**src/rtl/sequenciador_acumulador.sv**
```systemverilog
// Block-sum sequencer: reads Count words from BaseAddr and drives Clear/Load/Transfer into the
// accumulator. Define SEQ_OVERFLOW_EN to add the sticky carry-out Overflow output.
module sequenciador_acumulador #(
    parameter int unsigned ADDR_W = 8,
    parameter int unsigned DATA_W = 16
) (
    input  logic              Clock,
    input  logic              Reset,
    input  logic              Start,
    input  logic [ADDR_W-1:0] BaseAddr,
    input  logic [ADDR_W:0]   Count,
    output logic [ADDR_W-1:0] MemAddr,
    output logic              MemRd,
    input  logic [DATA_W-1:0] MemData,
    output logic [DATA_W-1:0] DataToAcc,
    output logic              Clear,
    output logic              Load,
    output logic              Transfer,
    output logic              Busy,
`ifdef SEQ_OVERFLOW_EN
    output logic              Done,
    output logic              Overflow
`else
    output logic              Done
`endif
);

    typedef enum logic [2:0] {
        StIdle,
        StClr,
        StFetch,
        StWait,
        StLd,
        StXfr,
        StFin
    } state_e;

    localparam logic [ADDR_W:0] CntOne = 1;

    state_e            state_q, state_d;
    logic [ADDR_W-1:0] addr_q, addr_d;
    logic [ADDR_W:0]   remaining_q, remaining_d;
    logic [ADDR_W-1:0] mem_addr_q, mem_addr_d;
    logic [DATA_W-1:0] data_q, data_d;
    logic              mem_rd_q, clear_q, load_q, transfer_q, busy_q, done_q;

`ifdef SEQ_OVERFLOW_EN
    logic [DATA_W:0]   shadow_q, shadow_d;
    logic              overflow_q, overflow_d;
`endif

    always_comb begin
        state_d     = state_q;
        addr_d      = addr_q;
        remaining_d = remaining_q;
        data_d      = data_q;
        case (state_q)
            StIdle: begin
                if (Start) begin
                    addr_d      = BaseAddr;
                    remaining_d = Count;
                    state_d     = StClr;
                end
            end
            StClr:   state_d = (remaining_q == '0) ? StFin : StFetch;
            StFetch: state_d = StWait;
            StWait: begin
                data_d  = MemData;
                state_d = StLd;
            end
            StLd:    state_d = StXfr;
            StXfr: begin
                addr_d      = addr_q + 1'b1;
                remaining_d = remaining_q - CntOne;
                state_d     = (remaining_q == CntOne) ? StFin : StFetch;
            end
            StFin:   state_d = StIdle;
            default: state_d = StIdle;
        endcase
        // Address is latched on entry to FETCH so it holds the last issued word once idle.
        mem_addr_d = (state_d == StFetch) ? addr_d : mem_addr_q;
    end

`ifdef SEQ_OVERFLOW_EN
    always_comb begin
        shadow_d   = shadow_q;
        overflow_d = overflow_q;
        if (state_d == StClr) begin
            shadow_d   = '0;
            overflow_d = 1'b0;
        end else if (state_q == StXfr) begin
            shadow_d   = {1'b0, shadow_q[DATA_W-1:0]} + {1'b0, data_q};
            overflow_d = overflow_q | shadow_d[DATA_W];
        end
    end
`endif

    // Strobes are registered decodes of the next state, so each output comes straight from a flop.
    always_ff @(posedge Clock or posedge Reset) begin
        if (Reset) begin
            state_q     <= StIdle;
            addr_q      <= '0;
            remaining_q <= '0;
            mem_addr_q  <= '0;
            data_q      <= '0;
            mem_rd_q    <= 1'b0;
            clear_q     <= 1'b0;
            load_q      <= 1'b0;
            transfer_q  <= 1'b0;
            busy_q      <= 1'b0;
            done_q      <= 1'b0;
        end else begin
            state_q     <= state_d;
            addr_q      <= addr_d;
            remaining_q <= remaining_d;
            mem_addr_q  <= mem_addr_d;
            data_q      <= data_d;
            mem_rd_q    <= (state_d == StFetch);
            clear_q     <= (state_d == StClr);
            load_q      <= (state_d == StLd);
            transfer_q  <= (state_d == StXfr);
            busy_q      <= (state_d != StIdle);
            done_q      <= (state_d == StFin);
        end
    end

`ifdef SEQ_OVERFLOW_EN
    always_ff @(posedge Clock or posedge Reset) begin
        if (Reset) begin
            shadow_q   <= '0;
            overflow_q <= 1'b0;
        end else begin
            shadow_q   <= shadow_d;
            overflow_q <= overflow_d;
        end
    end

    assign Overflow = overflow_q;
`endif

    assign MemAddr   = mem_addr_q;
    assign MemRd     = mem_rd_q;
    assign DataToAcc = data_q;
    assign Clear     = clear_q;
    assign Load      = load_q;
    assign Transfer  = transfer_q;
    assign Busy      = busy_q;
    assign Done      = done_q;

endmodule

```
**config.mk**
```make
export PLATFORM = asap7
export DESIGN_NAME = sequenciador_acumulador
export DESIGN_NICKNAME = d
export VERILOG_FILES = /design/src/rtl/sequenciador_acumulador.sv
export SDC_FILE = /design/constraint.sdc
export NUM_CORES = 1
export LEC_CHECK = 0
export ABC_AREA = 1
export BUFFER_PORTS_ARGS = -buffer_cell BUFx2_ASAP7_75t_R
export CAP_MARGIN = 20
export CORE_MARGIN = 1
export CORE_UTILIZATION = 25
export CORNER = TC
export CTS_CLUSTER_SIZE = 16
export DETAILED_ROUTE_END_ITERATION = 10
export PLACE_DENSITY = 0.44
export SLEW_MARGIN = 40
export SYNTH_ARGS = -nofsm -noshare
export SYNTH_HDL_FRONTEND = slang
export SYNTH_SLANG_ARGS = --single-unit
```
**constraint.sdc**
```tcl
# times in ps, capacitances in fF
create_clock -name Clock -period 380 [get_ports Clock]
set_clock_uncertainty 20 [all_clocks]
set_input_delay 38 -clock Clock [delete_from_list [all_inputs] [get_ports Clock]]
set_output_delay 38 -clock Clock [all_outputs]
set_load 1 [all_outputs]
```
Word-level counts from Yosys, hierarchy flattened

Index checks and enable logic that the tools add are counted.

Register bits after elaboration: 50
Bits of input ports: 36
Logic and storage cells: 38

Add/subtract/negate cells: 2
Equality and inequality tests: 12
Muxes and demuxes: 8
Reduce and logical (&&, ||, !) cells: 5

Operators with widths:

| operator                                         | number |
|---|---|
| case mux 3 bit (6 select lines)                  | 1 |
| case mux 9 bit (2 select lines)                  | 1 |
| case mux 8 bit (2 select lines)                  | 1 |
| == test 3 bit, second input constant             | 5 |
| == test 3 x 2 -> 1 bit, second input constant    | 3 |
| == test 9 x 1 -> 1 bit, second input constant    | 1 |
| zero test 9 bit                                  | 1 |
| 2-to-1 mux 3 bit                                 | 3 |
| 2-to-1 mux 9 bit                                 | 1 |
| subtractor 9 x 1 -> 9 bit, second input constant | 1 |
| adder 8 x 1 -> 8 bit, second input constant      | 1 |
| 2-to-1 mux 8 bit                                 | 1 |
| == test 3 x 1 -> 1 bit, second input constant    | 2 |
| zero test 3 bit                                  | 1 |
| nonzero test 3 bit                               | 1 |
| != test 2 bit, second input constant             | 1 |
| AND reduction 2 bit                              | 1 |
| nonzero test 2 bit                               | 1 |

Longest topological paths before layout

Gate-level depths: netlist of run 1.

Depth in word-level cells: 4
Depth in mapped cells: 10

Least setup slack after synthesis of run 1

OpenSTA, ideal clock, no wires.

Path kind: reg2reg
From: register remaining_q[1]
To: register mem_addr_q[0], in the netlist MemAddr[0]
Library setup time: 22.9 ps
Data arrival time: 253.1 ps
Setup slack: 83.9 ps
Stages on the path, launching flop included: 8
Path buffers: 0
Clock period less this slack: 296.1 ps
Path through: DFFASRHQNx1 > NAND2x1 > NOR2x1 > NAND2x1 > NOR3x1 > NOR3x2 > NAND2x1 > NAND2x1

Longest elaborated chain between the ends: 4
Elaborated cells between the ends (all ways): 6
Classes of those cells: eq/ne (2); mux (3); reduce/logical (1)

RTL lines:

| what                                                             | line   | source |
|---|---|---|
| start: declaration                                               | 42     | `logic [ADDR_W:0] remaining_q, remaining_d;` |
| start signal: assignment                                         | 115    | `remaining_q <= remaining_d;` |
| == test 9 x 1 -> 1 bit / zero test 9 bit (equally long branches) | 75, 65 |  |
| 2-to-1 mux 3 bit, on equally long branches                       | 75, 65 |  |
| case mux 3 bit (6 select lines) (*)                              | 57     | `case (state_q)` |
| == test 3 x 2 -> 1 bit (*)                                       | 81     | `mem_addr_d = (state_d == StFetch) ? addr_d : mem_addr_q;` |
| end signal: assignment                                           | 116    | `mem_addr_q <= mem_addr_d;` |
| end: declaration                                                 | 43     | `logic [ADDR_W-1:0] mem_addr_q, mem_addr_d;` |

Mark *: on every way between the ends. The rest lies on a longest branch, timed or not.
A chain may end at the register's enable or synchronous reset.

Worst setup path in the final report of run 1

From: register remaining_q[1]
To: register mem_addr_q[1], in the netlist MemAddr[1]

Same word-level chain as after synthesis.

==> metrics.md, run 1 <==
| Metric | Value |
|---|---|
| 1st-iter DRT viols | 86 |
| # Post-CTS Setup Buffers | 0 |
| Core Rows | 46 |
| CTS Sinks | 50 |
| Core area | 157 um^2 |
| # H-tree levels | 2 |
| Count of boundary I/O pins | 66 |
| Share of cells above drive strength 1 | 35.8% |
| CP max stage cell | DFFASRHQNx1 |
| Hold slack | 7.35 ps |
| Min cycle time layout | 327 ps |
| DR WL/cell | 1.57 um |
| CTS tree | done |
| Max FO, Critical Path | 10 |
| Hold WC Path Type | primary input to async pin |
| Final period util | 86.0% |
| Slew @ Worst Pin | 153 ps |
| Synth async-reset ratio | 100% |
| Cell with the most instances after synthesis | DFFASRHQNx1 |
| Primary FF master, synth | DFFASRHQNx1 |
| Worst slack at placement | 49.7 ps |
| Gpl congestion | 0.518 |
| CP delay by family, top | simple AND/OR/NAND/NOR gates |
| Cell count after synthesis | 279 |
| Cell taking the most area after synthesis | DFFASRHQNx1 |
| Worst-path cell chain | NAND2x1 > NOR2x1 > NAND2x1 > OR2x2 > OAI21x1 > OAI21x1 > NAND2x1 |
| First-pass GRT wire length | 1.41 mm |
| Cell area after synthesis | 40.3 um^2 |
| Root buf cell | BUFx4 |
| IO buf count | 65 |
| Register area share after synthesis | 47.0% |
| Arrival @ worst endpoint | 349 ps |
| Synth top area share | 47.0% |
| WP buf/inv | 0 |
| Most frequent CP cell | NAND2x1 |
| RSZ-0062 raised after global routing | false |
| Pwr/cell area | 15300 nW/um^2 |
| Vias per cell | 5.36 |
| Type of the worst setup path | flip-flop to flip-flop |
| Slew Limit Fails | 0 |
| P&R area growth vs syn | 35.4% |
| Largest net degree at the start of global routing | 51 |
| Diodes inserted | 0 |
| Die Y | 14.7 um |
| Clock Tree Buf Depth | 2 |
| DIE AREA | 216 um^2 |
| Worst IR Drop VDD | 2.46 mV |
| Synth top area cells | DFFASRHQNx1, OAI21x1, NAND2x1 |
| #FFs+latches synth | 50 |
| Total track usage | 5.18% |
| Effective utilization at floorplan | 25.7% |
| Maximum Capacitance Violations | 0 |
| CP Data Required Time | 402 ps |
| Detail Route Antenna Nets | 0 |
| Post-route worst setup slack | 53.2 ps |
| Setup Viol. Count Final | 0 |
| Grt total ovfl | 0 |
| DR pass1 iterations | 3 |
| Synth cell count leaders | DFFASRHQNx1, INVx1, NAND2x1, NOR2x1 |
| Via count | 2933 |
| Number of remaining DRC errors | 0 |
| Placed wire-length estimate | 612 um |
| Clock-pin slew on the worst setup and hold paths | 27 ps |
| Avg Inst Size Synth | 0.144 um^2 |
| Startpoint types | flip-flop |
| Crit end category | flip-flop |
| Final Hold Viols | 0 |
| Fmax | 3060 MHz |
| Clock latency on the worst-skew pair | 59 ps |
| Setup tns final | 0 ps |
| Slew HR | 52.2% |
| Outcome | completed |
| Total CTS buffers | 5 |
| Post-layout net count | 490 |
| Netlist cell types | 28 |
| Vias in the first global route | 2993 |
| LEAKAGE | 34.7 nW |
| Delay of the slowest critical-path stage | 82 ps |
| Die width | 14.7 um |
| Total wire length | 861 um |
| YS warnings | 1 |
-- layer usage --
metal  up-vias  part of all wire [%]  global-route usage (%)  wire length (um)
M1        1179                     -                       -                 -
M2        1624                    41                    11.5               355
M3         103                    48                    10.1               409
M4          27                   8.6                    2.10                74
M5           0                   2.6                    1.67                22
M6           0                     0                       0                 0
M7           -                     0                       0                 0
-- per-stage QoR --
stage | power (mW) | utilization (%) | instances | instance area (um^2)
3_5_place_dp | 0.740 | 31.5 | 482 | 49.5
6_report | 0.836 | 34.8 | 547 | 54.6
3_3_place_gp | 0.738 | 31.5 | 482 | 49.5
4_1_cts | 0.847 | 34.8 | 547 | 54.6
5_1_grt | 0.879 | 34.8 | 547 | 54.6
2_1_floorplan | 0.658 | - | 328 | 42.5
-- report_power, final --
group          total [mW]  internal [mW]  switching (mW)
registers           0.314          0.250          0.0644
clock network      0.0966         0.0463          0.0503
logic               0.425          0.183           0.242
total               0.836          0.479           0.357
-- placed cells by master (no fill, tap or decap), types with 8 or more instances in the layout --
cell type | netlist | layout
AO21x1 | 25 | 25
OAI21x1 | 25 | 25
AOI22x1 | 9 | 9
BUFx3 | 2 | 8
BUFx2 | 5 | 123
TIEHIx1 | 1 | 50
DFFASRHQNx1 | 50 | 50
INVx1 | 45 | 44
NAND2x1 | 33 | 33
NOR2x1 | 32 | 32
-- registers in the layout (all words and copies together) (netlist names) --
name / flops
DataToAcc: 16
remaining_q: 9
MemAddr: 8
addr_q: 8
state_q: 3
Busy: 1
Clear: 1
Done: 1
Load: 1
MemRd: 1
Transfer: 1
-- worst reg2reg max path: stages, from the launching register on --
cell and delay [ps]:
DFFASRHQNx1 82, NAND2x1 28, NOR2x1 32, NAND2x1 25, OR2x2 30, OAI21x1 52, OAI21x1 23, NAND2x1 17
-- cells by family (layout without fill, tap and decap cells) --
group | count (synthesis) | count (layout) | share of synthesized area [%]
DFF | 50 | 50 | 47.0
and+or+nand+nor | 97 | 97 | 24.7
buffers and inverters | 58 | 185 | 7.99
other | 1 | 50 | 0.108
AOI/OAI and AO/OA | 71 | 71 | 19.3
xor gates and xnor gates | 2 | 2 | 0.796
-- final cells by class --
type	count	area [um^2]
inverter	47	2.13
sequential	50	19.0
tap	92	2.68
multi-input combinational	170	18.1
clock buffer	8	0.962
fill	783	102
timing repair buffer	130	9.59
tie	50	2.19
-- worst paths after layout --
check / to / cells after the start / slack (ps) / start
max: MemAddr[1]$_DFFE_PP0P_ / 7 / 53 / remaining_q[1]$_DFFE_PP0P_
max in group asynchronous: MemAddr[3]$_DFFE_PP0P_ / 3 / 298 / Reset
min: DataToAcc[8]$_DFFE_PP0P_ / 3 / 7 / Reset
max reg2reg: MemAddr[1]$_DFFE_PP0P_ / 7 / 53 / remaining_q[1]$_DFFE_PP0P_
min reg2reg: remaining_q[7]$_DFFE_PP0P_ / 1 / 36 / remaining_q[7]$_DFFE_PP0P_
min in group Clock: remaining_q[5]$_DFFE_PP0P_ / 5 / 7 / Count[5]
-- what timing repair did --
item                                   4_1_cts  5_1_grt
resized for setup                            0        0
hold buffers                                57        0
endpoints found under the hold margin       90        0
(Power assumes the default switching activity.)
==> inputs of run 2 (changes only) <==
--- a/config.mk
+++ b/config.mk
@@ -8,12 +8,14 @@
 export ABC_AREA = 1
 export BUFFER_PORTS_ARGS = -buffer_cell BUFx2_ASAP7_75t_R
 export CAP_MARGIN = 20
+export CELL_PAD_IN_SITES_DETAIL_PLACEMENT = 0
+export CELL_PAD_IN_SITES_GLOBAL_PLACEMENT = 1
 export CORE_MARGIN = 1
 export CORE_UTILIZATION = 25
 export CORNER = TC
 export CTS_CLUSTER_SIZE = 16
 export DETAILED_ROUTE_END_ITERATION = 10
-export PLACE_DENSITY = 0.44
+export PLACE_DENSITY = 0.52
 export SLEW_MARGIN = 40
 export SYNTH_ARGS = -nofsm -noshare
 export SYNTH_HDL_FRONTEND = slang
==> metrics.md, run 2 (same netlist as run 1, synthesis figures left out) <==
| Metric | Value |
|---|---|
| Outcome | completed |
| Max FO, Critical Path | 10 |
| Post_cts resized | 0 |
| Max reg flops | 16 |
| RSZ-0062 raised after global routing | false |
| Fmax | 3000 MHz |
| DR pass1 iterations | 3 |
| Worst IR Drop VDD | 2.68 mV |
| Crit end category | flip-flop |
| Clock-pin slew on the worst setup and hold paths | 27 ps |
| Largest net degree at the start of global routing | 51 |
| Final period util | 87.6% |
| P&R area growth vs syn | 35.3% |
| Setup tns final | 0 ps |
| 1st-iter DRT viols | 44 |
| Diodes inserted | 0 |
| Reg2reg start | remaining_q[1]$_DFFE_PP0P_ |
| Startpoint types | flip-flop |
| Register area | 19.0 um^2 |
| Post-route worst setup slack | 47.1 ps |
| Total CTS buffers | 5 |
| Arrival @ worst endpoint | 356 ps |
| Worst flop-to-flop path endpoint | MemAddr[4]$_DFFE_PP0P_ |
| Share of cells above drive strength 1 | 35.8% |
| Grt total ovfl | 0 |
| Detail Route Antenna Nets | 0 |
| IO buf count | 65 |
| Commonest non-fill, non-tap cells in the layout | BUFx2, DFFASRHQNx1, TIEHIx1 |
| DR WL/cell | 1.52 um |
| Slew @ Worst Pin | 151 ps |
| Pwr/cell area | 15200 nW/um^2 |
| Clock Tree Buf Depth | 2 |
| Core area | 157 um^2 |
| Multi-input logic area | 18.1 um^2 |
| Die width | 14.7 um |
| Number of remaining DRC errors | 0 |
| Min cycle time layout | 333 ps |
| Vias per cell | 5.30 |
| Final Hold Viols | 0 |
| Placed wire-length estimate | 601 um |
| Count of boundary I/O pins | 66 |
| Total wire length | 833 um |
| Clock latency on the worst-skew pair | 61 ps |
| Post-layout net count | 490 |
| CTS Sinks | 50 |
| Core Rows | 46 |
| Via count | 2897 |
| Final Power | 0.829 mW |
| Hold WC Path Type | primary input to async pin |
| Effective utilization at floorplan | 25.7% |
| # H-tree levels | 2 |
| Flop2flop setup slack | 47 ps |
| First-pass GRT wire length | 1.38 mm |
| Slew Limit Fails | 0 |
| DIE AREA | 216 um^2 |
| LEAKAGE | 34.6 nW |
| R2R cell count | 7 |
| Worst slack at placement | 46.2 ps |
| CP Data Required Time | 403 ps |
| Setup Viol. Count Final | 0 |
| Type of the worst setup path | flip-flop to flip-flop |
| Filler cells | 804 |
| Leading cell type in the layout, fill and taps excluded | BUFx2 |
| CTS tree | done |
| Gpl congestion | 0.526 |
| Maximum Capacitance Violations | 0 |
| Slew HR | 52.7% |
| Total track usage | 5.08% |
| Vias in the first global route | 2903 |
| Die Y | 14.7 um |
| Hold slack | 5.48 ps |
| Root buf cell | BUFx4 |
-- run 2: changes by cell type in the layout (fill, tap and decap cells not counted) --
cell / previous run / this run
BUFx8: 1 / 0
INVx5: 0 / 1
-- run 2: per-stage QoR --
| stage | util (%) | instances | area (um^2) |
|---|---|---|---|
| finish | 34.7 | 547 | 54.5 |
| global route | 34.7 | 547 | 54.5 |
| CTS | 34.7 | 547 | 54.5 |
| detailed placement | 31.5 | 482 | 49.5 |
| global placement | 31.5 | 482 | 49.5 |
| floorplan | - | 328 | 42.5 |
-- run 2: per-layer routing --
metal | track usage [%] | vias to the layer above | routed length [um]
M7 | 0 | - | 0
M6 | 0 | 0 | 0
M5 | 1.53 | 0 | 23
M4 | 2.33 | 30 | 72
M3 | 9.94 | 106 | 398
M2 | 11.1 | 1582 | 338
M1 | - | 1179 | -
-- run 2: cell type report --
type,count,area share [%]
Clock inverter,1,0.187
Timing Repair Buffer,130,17.6
Multi-Input combinational cell,170,33.2
Clock buffer,7,1.44
Inverter,47,3.90
Tie cell,50,4.01
Sequential cell,50,34.8
Tap cell,92,4.92
-- run 2: critical path: stages, from the launching register on --
cell and delay [ps]:
DFFASRHQNx1 82, NAND2x1 28, NOR2x1 31, NAND2x1 26, OR2x2 30, OAI21x1 55
OAI21x1 22, NAND2x1 18
-- run 2: worst max path at each step --
stage / from / endpoint
final: remaining_q[1]$_DFFE_PP0P_ / MemAddr[4]$_DFFE_PP0P_
after global routing: remaining_q[1]$_DFFE_PP0P_ / MemAddr[4]$_DFFE_PP0P_
after CTS: remaining_q[1]$_DFFE_PP0P_ / MemAddr[4]$_DFFE_PP0P_
after detailed placement: remaining_q[1]$_DFFE_PP0P_ / MemAddr[4]$_DFFE_PP0P_
after global placement: remaining_q[1]$_DFFE_PP0P_ / MemAddr[0]$_DFFE_PP0P_
after floorplan: remaining_q[1]$_DFFE_PP0P_ / MemAddr[0]$_DFFE_PP0P_
-- run 2: power by group --
group / switching [mW] / total, mW / internal, mW
sequential: 0.0638 / 0.313 / 0.250
clock: 0.0509 / 0.0901 / 0.0392
combinational: 0.243 / 0.426 / 0.183
total: 0.358 / 0.829 / 0.472
-- run 2: repair_timing --
action,in CTS,in global routing
setup buffers,0,0
hold buffers,57,0
hold endpoints to repair,90,0
==> inputs of run 3 (changes only) <==
--- a/config.mk
+++ b/config.mk
@@ -15,7 +15,7 @@
 export CORNER = TC
 export CTS_CLUSTER_SIZE = 16
 export DETAILED_ROUTE_END_ITERATION = 10
-export PLACE_DENSITY = 0.52
+export PLACE_DENSITY = 0.54
 export SLEW_MARGIN = 40
 export SYNTH_ARGS = -nofsm -noshare
 export SYNTH_HDL_FRONTEND = slang
==> metrics.md, run 3 (same netlist as run 1, synthesis figures left out) <==
| Metric | Value |
|---|---|
| Via count | 2937 |
| RSZ-0062 raised after global routing | false |
| Max FO, Critical Path | 10 |
| 1st-iter DRT viols | 25 |
| CTS tree | done |
| Min cycle time layout | 337 ps |
| DR pass1 iterations | 3 |
| Worst-path cell chain | NAND2x1 > NOR2x1 > NAND2x1 > OR2x2 > OAI21x1 > OAI21x1 > NAND2x1 |
| Core Rows | 46 |
| # Post-CTS Setup Buffers | 0 |
| Startpoint types | flip-flop |
| Share of cells above drive strength 1 | 35.7% |
| Total wire length | 862 um |
| IO buf count | 65 |
| DIE AREA | 216 um^2 |
| Filler cells | 821 |
| Clock-pin slew on the worst setup and hold paths | 27 ps |
| Grt peak-use layer | M2 |
| Leading cell type in the layout, fill and taps excluded | BUFx2 |
| Post-layout net count | 489 |
| Max reg flops | 16 |
| P&R area growth vs syn | 35.2% |
| Gpl congestion | 0.514 |
| Crit end category | flip-flop |
| Final period util | 88.7% |
| Hold WC Path Type | primary input to async pin |
| Effective utilization at floorplan | 25.7% |
| Setup Viol. Count Final | 0 |
| First-pass GRT wire length | 1.37 mm |
| LEAKAGE | 34.5 nW |
| DR WL/cell | 1.58 um |
| Core area | 157 um^2 |
| Fin util | 34.7% |
| Most frequent CP cell | NAND2x1 |
| Slew @ Worst Pin | 154 ps |
| Detail Route Antenna Nets | 0 |
| Number of remaining DRC errors | 0 |
| Die width | 14.7 um |
| Slew Limit Fails | 0 |
| CTS Sinks | 50 |
| Slew HR | 51.9% |
| CP max stage cell | DFFASRHQNx1 |
| GRT M2 Usage | 10.7% |
| Vias in the first global route | 2849 |
| # H-tree levels | 2 |
| Die Y | 14.7 um |
| Reg2reg start | remaining_q[1]$_DFFE_PP0P_ |
| Diodes inserted | 0 |
| Delay of the slowest critical-path stage | 83 ps |
| Total CTS buffers | 5 |
| Arrival @ worst endpoint | 359 ps |
| Worst flop-to-flop path endpoint | MemAddr[6]$_DFFE_PP0P_ |
| Final Hold Viols | 0 |
| Root buf cell | BUFx4 |
| Flop2flop setup slack | 43 ps |
| Count of boundary I/O pins | 66 |
| Outcome | completed |
| Clock Tree Buf Depth | 2 |
| Total track usage | 5.10% |
| M4 Use GR | 1.90% |
| Largest net degree at the start of global routing | 51 |
| Maximum Capacitance Violations | 0 |
| GR Layer Usage M3 | 10.2% |
| Setup tns final | 0 ps |
| Grt total ovfl | 0 |
| CP Data Required Time | 402 ps |
| Fmax | 2970 MHz |
| Commonest non-fill, non-tap cells in the layout | BUFx2, DFFASRHQNx1, TIEHIx1 |
| Worst IR Drop VDD | 2.70 mV |
| Vias per cell | 5.38 |
| Pwr/cell area | 15300 nW/um^2 |
| Placed wire-length estimate | 622 um |
| Type of the worst setup path | flip-flop to flip-flop |
| R2R cell count | 7 |
| Clock latency on the worst-skew pair | 59 ps |
run 3: layout make-up:
| class | instances | area (um^2) | area share (%) |
|---|---|---|---|
| Clock buffer | 8 | 0.962 | 1.77 |
| Inverter | 47 | 2.13 | 3.90 |
| Multi-Input combinational cell | 170 | 18.1 | 33.2 |
| Sequential cell | 50 | 19.0 | 34.8 |
| Tap cell | 92 | 2.68 | 4.92 |
| Tie cell | 50 | 2.19 | 4.01 |
| Timing Repair Buffer | 129 | 9.51 | 17.4 |
run 3: worst max-delay path by stage:
stage,start,endpoint,cells past startpoint
floorplan,remaining_q[1]$_DFFE_PP0P_,MemAddr[0]$_DFFE_PP0P_,7
global placement,remaining_q[1]$_DFFE_PP0P_,MemAddr[1]$_DFFE_PP0P_,7
detailed placement,state_q[0]$_DFF_PP0_,MemAddr[1]$_DFFE_PP0P_,6
CTS,remaining_q[1]$_DFFE_PP0P_,MemAddr[6]$_DFFE_PP0P_,7
global route,remaining_q[1]$_DFFE_PP0P_,MemAddr[3]$_DFFE_PP0P_,7
finish,remaining_q[1]$_DFFE_PP0P_,MemAddr[6]$_DFFE_PP0P_,7
run 3: timing repair:
item | CTS | global route
gates resized for setup | 0 | 0
hold buffers | 57 | 0
endpoints found under the hold margin | 90 | 0
run 3: report_power, final:
part           internal [mW]  switching, mW  leakage, nW
Combinational          0.183          0.242         24.9
Clock                 0.0463         0.0503         1.21
Sequential             0.250         0.0656         8.39
run 3: stage by stage:
step | area, um^2 | worst slack [ps] | power [mW] | cells | hold WS (ps)
after floorplan | 42.5 | 83.9 | 0.658 | 328 | 25.8
after global placement | 49.4 | 46.3 | 0.738 | 481 | 36.7
after detailed placement | 49.4 | 43.1 | 0.740 | 481 | 37.5
after CTS | 54.5 | 43.5 | 0.846 | 546 | 6.03
after global routing | 54.5 | 27.8 | 0.877 | 546 | 4.72
final | 54.5 | 42.9 | 0.837 | 546 | 6.66
run 3: critical path: cells and delay by family (launching register included):
kind | cells | cell delay, ps
AOI/OAI and AO/OA | 2 | 76
DFF | 1 | 83
and+or+nand+nor | 5 | 135
run 3: per-layer routing:
metal	vias to the layer above	wire [um]
M7	-	0
M6	0	0
M5	0	35
M4	30	72
M3	113	412
M2	1617	342
M1	1177	-
